This run uses the IHP SG13G2 PDK with a modified .lib file. The gates' delay, capacitance and power values were changed, so the results differ from those of the original IHP SG13G2. The other PDK files (.lef, .gds, wire RC) are unchanged.

--- src/rtl/rr_demux.sv ---
// Demultiplexes one arbitrated word stream into four independent destination FIFOs
// with registered per-destination read ports, status flags and sticky error bits.
module rr_demux #(
  parameter int DW    = 5,
  parameter int DEPTH = 4,
  parameter int AF_TH = 3
) (
  input  logic            clk,
  input  logic            reset,
  input  logic            valid,
  input  logic [DW-1:0]   data_in,
  input  logic [1:0]      dest_id,
  input  logic [3:0]      pop,
  output logic [4*DW-1:0] data_out,
  output logic [3:0]      valid_out,
  output logic [3:0]      empty,
  output logic [3:0]      full,
  output logic [3:0]      almost_full,
  output logic            pause,
  output logic [3:0]      err
);

  localparam int AW = $clog2(DEPTH);
  localparam int CW = AW + 1;
  localparam logic [CW-1:0] CNT_ZERO = '0;
  localparam logic [CW-1:0] CNT_ONE  = CW'(1);
  localparam logic [CW-1:0] CNT_FULL = CW'(DEPTH);
  localparam logic [CW-1:0] CNT_AF   = CW'(AF_TH);
  localparam logic [AW-1:0] PTR_ONE  = AW'(1);

  logic [AW-1:0] wr_ptr_q [4];
  logic [AW-1:0] wr_ptr_d [4];
  logic [AW-1:0] rd_ptr_q [4];
  logic [AW-1:0] rd_ptr_d [4];
  logic [CW-1:0] cnt_q    [4];
  logic [CW-1:0] cnt_d    [4];
  logic [DW-1:0] dout_q   [4];
  logic [DW-1:0] dout_d   [4];
  logic [3:0]    vout_q, vout_d;
  logic [3:0]    err_q, err_d;

  logic [DW-1:0] mem_q [4][DEPTH];

  logic [3:0] push_hit, is_empty, is_full, do_pop, do_push;

  // A pop only happens on a non-empty FIFO, so a push to a full FIFO is legal
  // exactly when that FIFO pops on the same edge (the freed slot is reused).
  always_comb begin
    push_hit = '0;
    is_empty = '0;
    is_full  = '0;
    do_pop   = '0;
    do_push  = '0;
    for (int i = 0; i < 4; i++) begin
      push_hit[i] = valid && (dest_id == 2'(i));
      is_empty[i] = (cnt_q[i] == CNT_ZERO);
      is_full[i]  = (cnt_q[i] == CNT_FULL);
      do_pop[i]   = pop[i] && !is_empty[i];
      do_push[i]  = push_hit[i] && (!is_full[i] || do_pop[i]);
    end
  end

  always_comb begin
    vout_d = '0;
    err_d  = err_q;
    for (int i = 0; i < 4; i++) begin
      wr_ptr_d[i] = wr_ptr_q[i];
      rd_ptr_d[i] = rd_ptr_q[i];
      cnt_d[i]    = cnt_q[i];
      dout_d[i]   = dout_q[i];

      if (do_push[i]) wr_ptr_d[i] = wr_ptr_q[i] + PTR_ONE;
      if (do_pop[i]) begin
        rd_ptr_d[i] = rd_ptr_q[i] + PTR_ONE;
        dout_d[i]   = mem_q[i][rd_ptr_q[i]];
        vout_d[i]   = 1'b1;
      end

      case ({do_push[i], do_pop[i]})
        2'b10:   cnt_d[i] = cnt_q[i] + CNT_ONE;
        2'b01:   cnt_d[i] = cnt_q[i] - CNT_ONE;
        default: cnt_d[i] = cnt_q[i];
      endcase

      if ((push_hit[i] && is_full[i] && !do_pop[i]) || (pop[i] && is_empty[i]))
        err_d[i] = 1'b1;
    end
  end

  always_ff @(posedge clk or negedge reset) begin
    if (!reset) begin
      for (int i = 0; i < 4; i++) begin
        wr_ptr_q[i] <= '0;
        rd_ptr_q[i] <= '0;
        cnt_q[i]    <= '0;
        dout_q[i]   <= '0;
      end
      vout_q <= '0;
      err_q  <= '0;
    end else begin
      for (int i = 0; i < 4; i++) begin
        wr_ptr_q[i] <= wr_ptr_d[i];
        rd_ptr_q[i] <= rd_ptr_d[i];
        cnt_q[i]    <= cnt_d[i];
        dout_q[i]   <= dout_d[i];
      end
      vout_q <= vout_d;
      err_q  <= err_d;
    end
  end

  // Storage is not reset; the counts alone decide which entries are live.
  always_ff @(posedge clk) begin
    for (int i = 0; i < 4; i++) begin
      if (do_push[i]) mem_q[i][wr_ptr_q[i]] <= data_in;
    end
  end

  always_comb begin
    data_out    = '0;
    empty       = '0;
    full        = '0;
    almost_full = '0;
    for (int i = 0; i < 4; i++) begin
      data_out[i*DW +: DW] = dout_q[i];
      empty[i]             = (cnt_q[i] == CNT_ZERO);
      full[i]              = (cnt_q[i] == CNT_FULL);
      almost_full[i]       = (cnt_q[i] >= CNT_AF);
    end
    pause = |almost_full;
  end

  assign valid_out = vout_q;
  assign err       = err_q;

endmodule
--- config.mk ---
export PLATFORM = ihp-sg13g2
export DESIGN_NAME = rr_demux
export DESIGN_NICKNAME = d
export VERILOG_FILES = /design/src/rtl/rr_demux.sv
export SDC_FILE = /design/constraint.sdc
export NUM_CORES = 1
export LEC_CHECK = 0
export BUFFER_PORTS_ARGS = -buffer_cell sg13g2_buf_2
export CAP_MARGIN = 20
export CORE_MARGIN = 24
export CORE_UTILIZATION = 53
export DETAILED_ROUTE_END_ITERATION = 16
export GPL_TIMING_DRIVEN = 0
export LIB_FILES = /design/modified/sg13g2_stdcell_typ_1p20V_25C.lib
export PLACE_DENSITY = 0.78
export SLEW_MARGIN = 20
export SYNTH_ARGS = -nofsm -noshare
export SYNTH_HDL_FRONTEND = slang
export SYNTH_SLANG_ARGS = --single-unit
--- constraint.sdc ---
create_clock -name clk -period 0.8 [get_ports clk]
set_input_delay 0.04 -clock clk [delete_from_list [all_inputs] [get_ports clk]]
set_output_delay 0.04 -clock clk [all_outputs]
set_load 0.1 [all_outputs]
--- ihp-sg13g2_excerpts/config.mk ---
# From ihp-sg13g2/config.mk (excerpt)
# The design's config.mk overrides what is set with ?=.
export DONT_USE_CELLS += \
sg13g2_lgcp_1 \
sg13g2_sighold \
sg13g2_slgcp_1 \
sg13g2_dfrbp_2
export IO_PLACER_V ?= Metal2
export IO_PLACER_H ?= Metal3
export MIN_ROUTING_LAYER    ?= Metal2
export MAX_ROUTING_LAYER    ?= Metal5
--- ihp-sg13g2_excerpts/tech.lef ---
# From ihp-sg13g2/lef/sg13g2_tech.lef (excerpt)
LAYER Metal1
  TYPE ROUTING ;
  DIRECTION HORIZONTAL ;
  PITCH 0.42 ;
  WIDTH 0.16 ;
END Metal1
LAYER Metal2
  TYPE ROUTING ;
  DIRECTION VERTICAL ;
  PITCH 0.48 ;
  WIDTH 0.20 ;
END Metal2
LAYER Metal3
  TYPE ROUTING ;
  DIRECTION HORIZONTAL ;
  PITCH 0.42 ;
  WIDTH 0.20 ;
END Metal3
LAYER Metal4
  TYPE ROUTING ;
  DIRECTION VERTICAL ;
  PITCH 0.48 ;
  WIDTH 0.20 ;
END Metal4
LAYER Metal5
  TYPE ROUTING ;
  DIRECTION HORIZONTAL ;
  PITCH 0.42 ;
  WIDTH 0.20 ;
END Metal5
# From ihp-sg13g2/lef/sg13g2_stdcell.lef (excerpt)
SITE CoreSite
  CLASS CORE ;
  SIZE 0.48 BY 3.78 ;
END CoreSite
--- ihp-sg13g2_excerpts/setRC.tcl ---
# From ihp-sg13g2/setRC.tcl (excerpt)
# kohm/um and pF/um, for estimates until the routed wires are extracted.
set_layer_rc -layer Metal2 -resistance 2.53519E-03 -capacitance 1.69121E-04
set_layer_rc -layer Metal3 -resistance 1.54329E-03 -capacitance 1.82832E-04
set_layer_rc -layer Metal4 -resistance 6.31424E-04 -capacitance 1.66454E-04
set_layer_rc -layer Metal5 -resistance 6.84051E-04 -capacitance 8.57431E-05
set_wire_rc -signal -resistance 2.07259E-03 -capacitance 1.73072E-04
set_wire_rc -clock -resistance 2.48603E-03 -capacitance 1.44812E-04
--- ihp-sg13g2_excerpts/modified/cells.lib ---
/* modified .lib: these are not the original PDK's values */
/* Excerpt of the modified library that the flow read. It holds, for a selection of cell families,
   the type with the most total area after synthesis. Some cells of the worst setup path after
   synthesis are included. Delay tables are given for some arcs of that path, cut to the rows and
   columns near its slews and loads. Of an arc's conditions, only those that set its delay on the
   path are kept. The other tables are samples, cut to their first index points. Other cells,
   attributes and tables are omitted. */
/* /design/modified/sg13g2_stdcell_typ_1p20V_25C.lib (modified) */
library (sg13g2_stdcell_typ_1p20V_25C) {
  delay_model : table_lookup;
  capacitive_load_unit (1,pf);
  leakage_power_unit : "1pW";
  time_unit : "1ns";
  voltage_unit : "1V";
  nom_voltage : 1.2;
  power_lut_template (POWER_7x7ds1) {
    variable_1 : input_transition_time;
    variable_2 : total_output_net_capacitance;
  }
  lu_table_template (TIMING_DELAY_7x7ds1) {
    variable_1 : input_net_transition;
    variable_2 : total_output_net_capacitance;
  }
  power_lut_template (passive_POWER_7x1ds1) {
    variable_1 : input_transition_time;
  }
  cell (sg13g2_a21oi_1) {
    area : 9.072;
    cell_leakage_power : 132.793;
    pin (Y) {
      direction : "output";
      function : "!((A1*A2)+B1)";
      timing () {
        related_pin : "A1";
        timing_sense : negative_unate;
        timing_type : combinational;
        cell_rise (TIMING_DELAY_7x7ds1) {
          index_1 ("0.0186, 0.0966, 0.174");
          index_2 ("0.001, 0.0234");
          values ( \
            "0.0379973, 0.144749", \
            "0.0588447, 0.171041", \
            "0.0702566, 0.193146" \
          );
        }
      }
    }
    pin (A1) {
      direction : "input";
      capacitance : 0.00304406;
    }
    pin (A2) {
      direction : "input";
      capacitance : 0.00307998;
    }
    pin (B1) {
      direction : "input";
      capacitance : 0.00290707;
    }
  }
  cell (sg13g2_and3_1) {
    area : 12.7008;
    cell_leakage_power : 142.262;
    pin (X) {
      direction : "output";
      function : "(A*B*C)";
      timing () {
        related_pin : "A";
        timing_sense : positive_unate;
        timing_type : combinational;
        cell_rise (TIMING_DELAY_7x7ds1) {
          index_1 ("0.0186, 0.0966");
          index_2 ("0.001, 0.0234");
          values ( \
            "0.0575363, 0.105925", \
            "0.077888, 0.126604" \
          );
        }
      }
    }
    pin (A) {
      direction : "input";
      capacitance : 0.00261179;
    }
    pin (B) {
      direction : "input";
      capacitance : 0.00258984;
    }
    pin (C) {
      direction : "input";
      capacitance : 0.00259815;
    }
  }
  cell (sg13g2_buf_4) {
    area : 14.5152;
    cell_leakage_power : 340.728;
    pin (X) {
      direction : "output";
      function : "A";
      timing () {
        related_pin : "A";
        timing_sense : positive_unate;
        timing_type : combinational;
        cell_fall (TIMING_DELAY_7x7ds1) {
          index_1 ("0.0186, 0.0966, 0.174");
          index_2 ("0.001, 0.0936");
          values ( \
            "0.0343445, 0.0696553", \
            "0.0549148, 0.0907803", \
            "0.0684888, 0.105502" \
          );
        }
      }
    }
    pin (A) {
      direction : "input";
      capacitance : 0.0044796;
    }
  }
  cell (sg13g2_dfrbpq_1) {
    area : 48.9888;
    cell_leakage_power : 398.202;
    pin (Q) {
      direction : "output";
      function : "IQ";
      timing () {
        related_pin : "CLK";
        timing_sense : non_unate;
        timing_type : rising_edge;
        cell_fall (TIMING_DELAY_7x7ds1) {
          index_1 ("0.0186, 0.0966, 0.174");
          index_2 ("0.001, 0.0234");
          values ( \
            "0.140399, 0.190297", \
            "0.174624, 0.224636", \
            "0.197631, 0.247617" \
          );
        }
      }
    }
    pin (CLK) {
      direction : "input";
      capacitance : 0.00279738;
      internal_power () {
        rise_power (passive_POWER_7x1ds1) {
          index_1 ("0.0186, 0.0966, 0.174");
          values ( \
            "0.0144713, 0.0139653, 0.0139998" \
          );
        }
      }
    }
    pin (D) {
      direction : "input";
      capacitance : 0.00143382;
    }
    pin (RESET_B) {
      direction : "input";
      capacitance : 0.00513753;
    }
    ff (IQ,IQN) {
      clear : "RESET_B'";
      clocked_on : "CLK";
      next_state : "D";
    }
  }
  cell (sg13g2_inv_1) {
    area : 5.4432;
    cell_leakage_power : 51.0326;
    pin (Y) {
      direction : "output";
      function : "!(A)";
      timing () {
        related_pin : "A";
        timing_sense : negative_unate;
        timing_type : combinational;
        cell_rise (TIMING_DELAY_7x7ds1) {
          index_1 ("0.0186, 0.0966");
          index_2 ("0.001, 0.0234, 0.039");
          values ( \
            "0.0152179, 0.0628237, 0.0948214", \
            "0.0294767, 0.0942605, 0.127533" \
          );
        }
      }
    }
    pin (A) {
      direction : "input";
      capacitance : 0.00358431;
    }
  }
  cell (sg13g2_mux2_1) {
    area : 18.144;
    cell_leakage_power : 248.802;
    pin (X) {
      direction : "output";
      function : "(!S*A0)+(S*A1)";
      timing () {
        related_pin : "S";
        timing_sense : negative_unate;
        timing_type : combinational;
        when : "(A0 * !A1)";
        cell_fall (TIMING_DELAY_7x7ds1) {
          index_1 ("0.0186, 0.0966, 0.174");
          index_2 ("0.001, 0.0234");
          values ( \
            "0.131677, 0.19445", \
            "0.163392, 0.226097", \
            "0.183603, 0.246195" \
          );
        }
      }
      internal_power () {
        related_pin : "S";
        rise_power (POWER_7x7ds1) {
          index_1 ("0.0186, 0.0966, 0.174");
          index_2 ("0.001, 0.0234");
          values ( \
            "0.00862293, 0.0089845", \
            "0.00853616, 0.00887939", \
            "0.00850652, 0.00878249" \
          );
        }
      }
    }
    pin (A0) {
      direction : "input";
      capacitance : 0.00367033;
    }
    pin (A1) {
      direction : "input";
      capacitance : 0.00380769;
    }
    pin (S) {
      direction : "input";
      capacitance : 0.00666641;
    }
  }
  cell (sg13g2_nand2b_1) {
    area : 9.072;
    cell_leakage_power : 88.7464;
    pin (Y) {
      direction : "output";
      function : "!(!A_N*B)";
      timing () {
        related_pin : "A_N";
        timing_sense : positive_unate;
        timing_type : combinational;
        cell_rise (TIMING_DELAY_7x7ds1) {
          index_1 ("0.3294, 0.6408, 1.263");
          index_2 ("0.0234, 0.039");
          values ( \
            "0.129151, 0.156588", \
            "0.158285, 0.185568", \
            "0.200598, 0.227828" \
          );
        }
      }
    }
    pin (A_N) {
      direction : "input";
      capacitance : 0.00244398;
    }
    pin (B) {
      direction : "input";
      capacitance : 0.00329765;
    }
  }
  cell (sg13g2_nor3_1) {
    area : 9.072;
    cell_leakage_power : 119.806;
    pin (Y) {
      direction : "output";
      function : "!(A+B+C)";
      timing () {
        related_pin : "A";
        timing_sense : negative_unate;
        timing_type : combinational;
        cell_rise (TIMING_DELAY_7x7ds1) {
          index_1 ("0.0186, 0.0966, 0.174");
          index_2 ("0.039, 0.0648, 0.108, 0.18");
          values ( \
            "0.362685, 0.561026, 0.893086, 1.44645", \
            "0.387158, 0.586194, 0.918764, 1.4725", \
            "0.406441, 0.605546, 0.938194, 1.49213" \
          );
        }
      }
    }
    pin (A) {
      direction : "input";
      capacitance : 0.00394438;
    }
    pin (B) {
      direction : "input";
      capacitance : 0.00395916;
    }
    pin (C) {
      direction : "input";
      capacitance : 0.00379738;
    }
  }
  cell (sg13g2_o21ai_1) {
    area : 9.072;
    cell_leakage_power : 155.767;
    pin (Y) {
      direction : "output";
      function : "!((A1+A2)*B1)";
      timing () {
        related_pin : "A1";
        timing_sense : negative_unate;
        timing_type : combinational;
        cell_rise (TIMING_DELAY_7x7ds1) {
          index_1 ("0.0186, 0.0966");
          index_2 ("0.001, 0.0234");
          values ( \
            "0.0581521, 0.194555", \
            "0.082953, 0.222748" \
          );
        }
      }
    }
    pin (A1) {
      direction : "input";
      capacitance : 0.00377614;
    }
    pin (A2) {
      direction : "input";
      capacitance : 0.00374147;
    }
    pin (B1) {
      direction : "input";
      capacitance : 0.00359479;
    }
  }
  cell (sg13g2_or2_1) {
    area : 9.072;
    cell_leakage_power : 126.385;
    pin (X) {
      direction : "output";
      function : "(A+B)";
      timing () {
        related_pin : "A";
        timing_sense : positive_unate;
        timing_type : combinational;
        cell_rise (TIMING_DELAY_7x7ds1) {
          index_1 ("0.0186, 0.0966");
          index_2 ("0.001, 0.0234");
          values ( \
            "0.0293107, 0.0636173", \
            "0.0486358, 0.0832146" \
          );
        }
      }
    }
    pin (A) {
      direction : "input";
      capacitance : 0.002765;
    }
    pin (B) {
      direction : "input";
      capacitance : 0.00257277;
    }
  }
  cell (sg13g2_tiehi) {
    area : 7.2576;
    cell_leakage_power : 44.7109;
    pin (L_HI) {
      direction : "output";
      function : "1";
    }
  }
  cell (sg13g2_xnor2_1) {
    area : 14.5152;
    cell_leakage_power : 243.459;
    pin (Y) {
      direction : "output";
      function : "!(A^B)";
      internal_power () {
        related_pin : "B";
        rise_power (POWER_7x7ds1) {
          index_1 ("0.0186, 0.0966");
          index_2 ("0.001, 0.0234, 0.039");
          values ( \
            "0.0100229, 0.00998122, 0.00975382", \
            "0.00959801, 0.00979665, 0.00974838" \
          );
        }
      }
    }
    pin (A) {
      direction : "input";
      capacitance : 0.00725211;
    }
    pin (B) {
      direction : "input";
      capacitance : 0.00656392;
    }
  }
  cell (sg13g2_xor2_1) {
    area : 14.5152;
    pin (X) {
      direction : "output";
      function : "(A^B)";
      timing () {
        related_pin : "B";
        timing_sense : positive_unate;
        timing_type : combinational;
        when : "!A";
        cell_fall (TIMING_DELAY_7x7ds1) {
          index_1 ("0.0186, 0.0966, 0.174");
          index_2 ("0.001, 0.0234");
          values ( \
            "0.0704391, 0.123432", \
            "0.0975949, 0.151845", \
            "0.116087, 0.171701" \
          );
        }
      }
    }
    pin (A) {
      direction : "input";
      capacitance : 0.0074114;
    }
    pin (B) {
      direction : "input";
      capacitance : 0.00662494;
    }
  }
}
Results with the modified .lib:
After elaboration in Yosys (flattened, before gate mapping):

Memories as Yosys holds them, arrays and structs flattened.
Index checks and enable logic that the tools add are counted.

* bits in registers: 56
* bits in latches: 0
* bits in writable memories: 80
* ROM bits: 0
* bits of input ports: 14
* output and inout bits: 41
* logic and storage cells: 183
* memories: 1

Memories
* mem_q: words 4, width 20, read ports 4, clocked after memory_dff 0, write ports 1, line 42 `logic [DW-1:0] mem_q [4][DEPTH];`

* add/subtract/negate cells: 16
* multipliers: 0
* divide/modulo/power cells: 0
* magnitude comparators: 16
* equality and inequality tests: 15
* shift-type cells: 0
* mux-type cells: 45
* bitwise logic cells: 8
* reductions and logical operators: 61

Operators with widths (count)
* $mux W20: 10
* $mux W5: 12
* $reduce_or A20 Y1: 3
* $bmux W5 S2: 4
* $demux W5 S2: 4
* $logic_and A1 B1 Y1: 28
* $ge A3 B3 Y1 const B: 8
* $not A2 Y3: 8
* $pmux W3 S2: 4
* $add A2 B1 Y2 const B: 8
* $add A3 B1 Y3 const B: 4
* $eq A2 B2 Y1 const B: 6
* $eq A3 B3 Y1 const B: 4
* $ge A3 B2 Y1 const B: 4
* $logic_not A1 Y1: 12
* $logic_not A3 Y1: 4
* $lt A3 B1 Y1 const B: 4
* $sub A3 B1 Y3 const B: 4
* $eq A2 B1 Y1 const B: 5
* $logic_or A1 B1 Y1: 8
* $mux W1: 8
* $reduce_bool A2 Y1: 4
* $mux W2: 3
* $reduce_or A4 Y1: 1
* $logic_not A2 Y1: 1

Logic depth before layout (Yosys ltp):

* depth after elaboration: 11
* depth in mapped cells: 7
* gate-level depth less buffers: 5

Worst setup path after synthesis:

Ideal clock, no wire load.

* path kind: flip-flop to flip-flop
* start point: register cnt_q[3] in the netlist's numbering
* end point: register cnt_q[3] in the netlist's numbering
* setup time: 0.111 ns
* arrival: 1.487 ns
* data required time: 0.689 ns
* setup slack: -0.797 ns
* stages on the path, launching flop included: 6
* path buffers: 1
* period minus slack after synthesis: 1.597 ns
* cells stage by stage: dfrbpq_1 -> buf_4 -> nor3_1 -> nand2b_1 -> mux2_1 -> xor2_1

* longest elaborated chain between the ends: 7
* elaborated cells on any way between the ends: 13
* classes of those cells: 2 x add/sub; 3 x eq/ne; 1 x mux; 7 x reduce/logical

Ends and longest elaborated chain
* start, declared: line 35 `logic [CW-1:0] cnt_q [4];`
* start signal, assigned by index: line 104 `cnt_q[i] <= cnt_d[i];`
* $logic_not A3 Y1 (*)
* net empty[2]: line 16 `output logic [3:0] empty,`
* $logic_not A1 Y1 (*): line 58 `do_pop[i] = pop[i] && !is_empty[i];`
* $logic_and A1 B1 Y1 (*): line 58
* $logic_or A1 B1 Y1: line 59 `do_push[i] = push_hit[i] && (!is_full[i] || do_pop[i]);`
* $logic_and A1 B1 Y1: line 59
* $eq A2 B1 Y1 / $eq A2 B2 Y1 (equally long branches): line 79 `case ({do_push[i], do_pop[i]})`
* $pmux W3 S2 / $reduce_bool A2 Y1 (equally long branches)

The timed path passes the listed nets; every way through them passes the cells marked *.
A chain may end at the register's enable or synchronous reset.

Worst setup path in the final report:

* start point: register cnt_q[8] in the netlist's numbering
* end point: memory mem_q[1][15] in the netlist's numbering

* longest elaborated chain between the ends: 11
* elaborated cells on any way between the ends: 16
* classes of those cells: 1 x eq/ne; 8 x mux; 7 x reduce/logical

Ends and longest elaborated chain
* $logic_not A3 Y1: line 56 `is_empty[i] = (cnt_q[i] == CNT_ZERO);`
* $logic_not A1 Y1: line 58
* $logic_and A1 B1 Y1: line 58
* $logic_or A1 B1 Y1 (*): line 59
* $logic_and A1 B1 Y1 (*): line 59
* $mux W1 (*): line 115 `if (do_push[i]) mem_q[i][wr_ptr_q[i]] <= data_in;`
* $mux W20 (implied by the code) (*): line 115
* $reduce_or A20 Y1 (no source line)
* $mux W2 (no source line) / $mux W20 (equally long branches) (3 in series)
* end, declared: line 42

Mark *: on every way between the ends. The rest lies on a longest branch, timed or not.

Cells and area after synthesis, for the excerpt's cell types:

Instances and area
* dfrbpq_1: count 136, area of all instances 6662.5 µm²
* mux2_1: count 105, area of all instances 1905.1 µm²
* xnor2_1: count 14, area of all instances 203.2 µm²
* buf_4: count 13, area of all instances 188.7 µm²
* nand2b_1: count 13, area of all instances 117.9 µm²
* a21oi_1: count 12, area of all instances 108.9 µm²
* nor3_1: count 11, area of all instances 99.8 µm²
* o21ai_1: count 9, area of all instances 81.6 µm²
* and3_1: count 6, area of all instances 76.2 µm²
* xor2_1: count 5, area of all instances 72.6 µm²
* inv_1: count 9, area of all instances 49.0 µm²
* or2_1: count 5, area of all instances 45.4 µm²
* tiehi: count 1, area of all instances 7.3 µm²
* other types (20): count 119, area of all instances 1700.1 µm²
* all cells: count 458, area of all instances 11318.2 µm²

Worst setup path after synthesis, arc by arc:

Ideal clock, no wire load.

* path kind: flip-flop to flip-flop
* clock arrival at the launching flip-flop: 0.0000 ns

Arcs
* dfrbpq_1: pins CLK to Q, edge in and out rise to fall, input transition 0.0000 ns, output load 0.0043 pF, cell delay 0.1396 ns, output arrival 0.1396 ns
* buf_4: pins A to X, edge in and out fall to fall, input transition 0.0218 ns, output load 0.0410 pF, cell delay 0.0504 ns, output arrival 0.1900 ns
* nor3_1: pins A to Y, edge in and out fall to rise, input transition 0.0250 ns, output load 0.1025 pF, cell delay 0.8527 ns, output arrival 1.0428 ns
* nand2b_1: pins A_N to Y, edge in and out rise to rise, input transition 1.1231 ns, output load 0.0242 pF, cell delay 0.1925 ns, output arrival 1.2353 ns
* mux2_1: pins S to X, edge in and out rise to fall, input transition 0.0776 ns, output load 0.0065 pF, cell delay 0.1711 ns, output arrival 1.4064 ns
* xor2_1: pins B to X, edge in and out fall to fall, input transition 0.0437 ns, output load 0.0014 pF, cell delay 0.0802 ns, output arrival 1.4867 ns

* arrival: 1.4867 ns
* data required time: 0.6893 ns
* setup slack: -0.7973 ns

Results with the modified .lib:
==> summary.txt <==
Detailed routing
  – Initial DRC Count: 232
  – Vias per std cell: around 5.8
  – DRC: 0
  – Antenna Nets Post-Route: 0
  – Wire per inst: between 20 and 30 um
  – Total number of vias: 4186
  – WL final: roughly 21 mm
  – DR pass1 iterations: 4

Cells and area
  – Layout cell share with drive strength beyond 1: 0.271
  – Non-filler cells, final: 724
  – Final core occ: 0.714
  – Fin nets: ~730
  – Area grow syn2layout: 32.3%
  – ANT cells: 0

Pwr
  – Clock share of power: 0.223
  – Sw Share: 0.254
  – Worst VDD drop: between 15 and 20 mV
  – Leakage: 0.436 uW
  – Combinational fraction of design power: 0.265
  – P_sw: 9430 uW
  – Internal power: ~28000 uW
  – Power Dens Cells: between 2000 and 2500 nW/um^2
  – Flop pwr share: 0.513

Run status
  – Failing checks: max-fanout violations, negative setup slack
  – Status: complete, but fails checks

Placed design
  – DP Cell Count: around 610
  – GPL Wtd Cong: about 0.46
  – Detailed Place HPWL: roughly 14 mm
  – # port buffers: between 40 and 50

Timing
  – Crit share post-route: 1.04
  – Slew Limit Fails: 0
  – Fin worst setup slack: -0.0351 ns
  – FMAX: roughly 1200 MHz
  – RSZ-0062 raised after global routing: yes
  – Fin Setup TNS: -0.619 ns
  – Hold Worst Slack: 0.0273 ns
  – Period minus WS final: 0.835 ns
  – Final hold vios: 0
  – Worst Tran Pin Value: approximately 0.25 ns
  – Clock skew: roughly 0.008 ns
  – Slew margin rel.: 0.902
  – Max-fanout violation count: 1
  – Final setup violation count: 42

Floorplanning
  – Die height: approximately 190 um
  – Initial Utilization: 0.540
  – Core area: ~21000 sq um
  – Row Count: 38
  – Die ar.: between 30000 and 40000 sq um
  – Die W: just under 200 um
  – I/O pin cnt: 55
  – Tap Count: 0

Yosys
  – Area of the mapped netlist: 11300 sq um
  – Area share of the leading cell type in the synthesized netlist: 0.589
  – Commonest cells in the netlist: dfrbpq_1 (136), mux2_1 (105), buf_1 (21), mux4_1 (20), xnor2_1 (14)
  – Area leader, netlist: dfrbpq_1
  – Most used DFF post-synth: dfrbpq_1
  – Sequential cell area fraction in the yosys report: 0.589
  – Mux cell area share after synthesis: 0.236
  – Synth unique cells: 33
  – Avg Inst Size Synth: between 20 and 25 sq um
  – Ranking of synthesized cells by area: dfrbpq_1 (59%), mux2_1 (17%), mux4_1 (6.7%)
  – Xor and xnor area share after synthesis: 0.0244
  – Largest family of logic cells by synthesized area: multiplexers
  – Most numerous cell in the Yosys netlist: dfrbpq_1
  – YS warnings: 1
  – Simple-gate share of the synthesized area: 0.0721
  – Synth Instances: approximately 460
  – Compound-Gate Fraction of Synth Area: 0.0327
  – Seq cells post-synth: ~140

Critical path
  – Crit-path max FO: 5
  – Worst path max stage delay: ~0.15 ns
  – Delay-heaviest family, CP: simple AND/OR/NAND/NOR gates
  – WP buf/inv: 2
  – Req. time, crit path: 0.89 ns
  – Worst Setup Start Kind: flop
  – Top cell by count, worst path: nor2b_2
  – Crit end category: flop
  – Crit-path cells: buf_4 -> nor2b_2 -> a21oi_2 -> nor2b_2 -> nand2b_1 -> buf_8 -> mux2_1
  – Worst path slowest cell: dfrbpq_1
  – CP arrival: between 0.9 and 1 ns
  – Critical Setup Path Class: flop to flop

Global route
  – GRT overflow: 0
  – Vias in the first global route: 4465
  – First-pass GRT wire length: ~32 mm
  – Initial antenna violation count: 0
  – Pin count of the biggest net entering global routing: 17
  – Gr usage total: 0.0770

Clock network
  – Worst skew pair latency: 0.20 ns
  – Root Buffer: buf_8
  – Clock tree buffer depth: 3
  – Htree depth: 5
  – TritonCTS clock tree: built
  – Clock-pin slew of the registers on the worst-case setup and hold paths: around 0.010 ns
  – Total clock sinks: 136
  – CTS Buf Count: between 40 and 50

Worst hold path
  – Worst hold path type: primary input to flop

Job
  – Max Cap Viol: 0
[stage by stage]
step	setup WS, ns	area, sq um	power [uW]
after floorplan	-0.448	12000	26200
after global placement	-0.0724	12400	27700
after detailed placement	-0.206	12500	28100
after CTS	-0.0387	14700	37100
after global routing	-0.0593	15000	38300
final	-0.0351	15000	37100
[flip-flops by register name (all words and copies together) (netlist names)]
signal / flops
mem_q: 80
cnt_q: 12
valid_out: 4
data_out: 20
err: 4
rd_ptr_q: 8
wr_ptr_q: 8
[repair_timing]
item | in CTS | in global routing
endpoints found under the hold margin | 1 | 0
setup buffers | 46 | 24
hold buffers | 1 | 0
setup endpoints to repair | 112 | 88
resized for setup | 49 | 22
pin swaps | 11 | 14
[worst min-delay path, stage by stage]
cell	delay (ns)
buf_2	0.05
nand2b_2	0.05
xnor2_1	0.05
[cell type report]
cell class              instances  area (sq um)
repair buffers                135          1340
inverters                      13          90.7
multi-input cells             263          4230
plain buffers                  40           486
fillers                       825          5990
tie cells                      80           581
clock buffers                  57          1580
flip-flops and latches        136          6670
[layout by cell type, fill, tap and decap left out, types with 2 or more instances in the layout]
cell type,Yosys,final
inv_2,4,2
nor2b_2,3,6
nor3_2,1,5
nor2_1,12,9
nand3_1,2,2
a21o_1,5,5
nor3_1,11,7
a21oi_1,12,11
tiehi,1,80
inv_1,9,8
mux4_1,20,20
or2_1,5,5
nand2b_2,0,4
nor4_1,3,3
nand2b_1,13,9
nand3b_1,4,4
and2_1,5,5
and3_2,0,3
buf_1,21,78
and3_1,6,3
a221oi_1,4,4
and4_1,2,2
nand2_2,3,9
xor2_1,5,5
nand2_1,10,4
o21ai_1,9,9
buf_4,13,17
buf_2,11,69
a21oi_2,4,5
buf_8,0,50
dfrbpq_1,136,133
nor2_2,0,3
mux2_1,105,105
dfrbpq_2,0,3
buf_16,0,17
xnor2_1,14,14
inv_4,0,3
[cells by family after synthesis]
| kind of cell | count (synthesis) |
|---|---|
| AND/OR/NAND/NOR | 85 |
| other | 1 |
| XOR/XNOR | 19 |
| buffers and inverters | 58 |
| multiplexers | 125 |
| AO/OA/AOI/OAI | 34 |
| flip-flops | 136 |
[layer usage]
| layer | wire (um) | global-route usage |
|---|---|---|
| Metal4 | 472 | 0.00228 |
| Metal3 | 8000 | 0.107 |
| Metal5 | 20 | 0 |
| Metal2 | 12300 | 0.211 |
[power by group through the flow]
stage | Sequential (uW) | Combinational [uW] | Clock (uW)
after floorplan | 20400 | 5780 | 0
after global placement | 18900 | 8800 | 0
after detailed placement | 19000 | 9070 | 0
after CTS | 19000 | 9780 | 8310
after global routing | 19300 | 10400 | 8630
final | 19000 | 9820 | 8260
[final timing paths]
path / from / endpoint / slack, ns / cells after the start
setup / recovery: cnt_q[8] / mem_q[1][15] / -0.04 / 7
hold / removal: pop[3] / rd_ptr_q[0] / 0.03 / 3
setup reg to reg: cnt_q[8] / mem_q[1][15] / -0.04 / 7
hold reg to reg: err[3] / err[3] / 0.23 / 1
max in group asynchronous: reset / wr_ptr_q[2] / 0.36 / 4
min in group asynchronous: reset / data_out[3] / 0.09 / 2
Power figures use the tool's default switching activity.
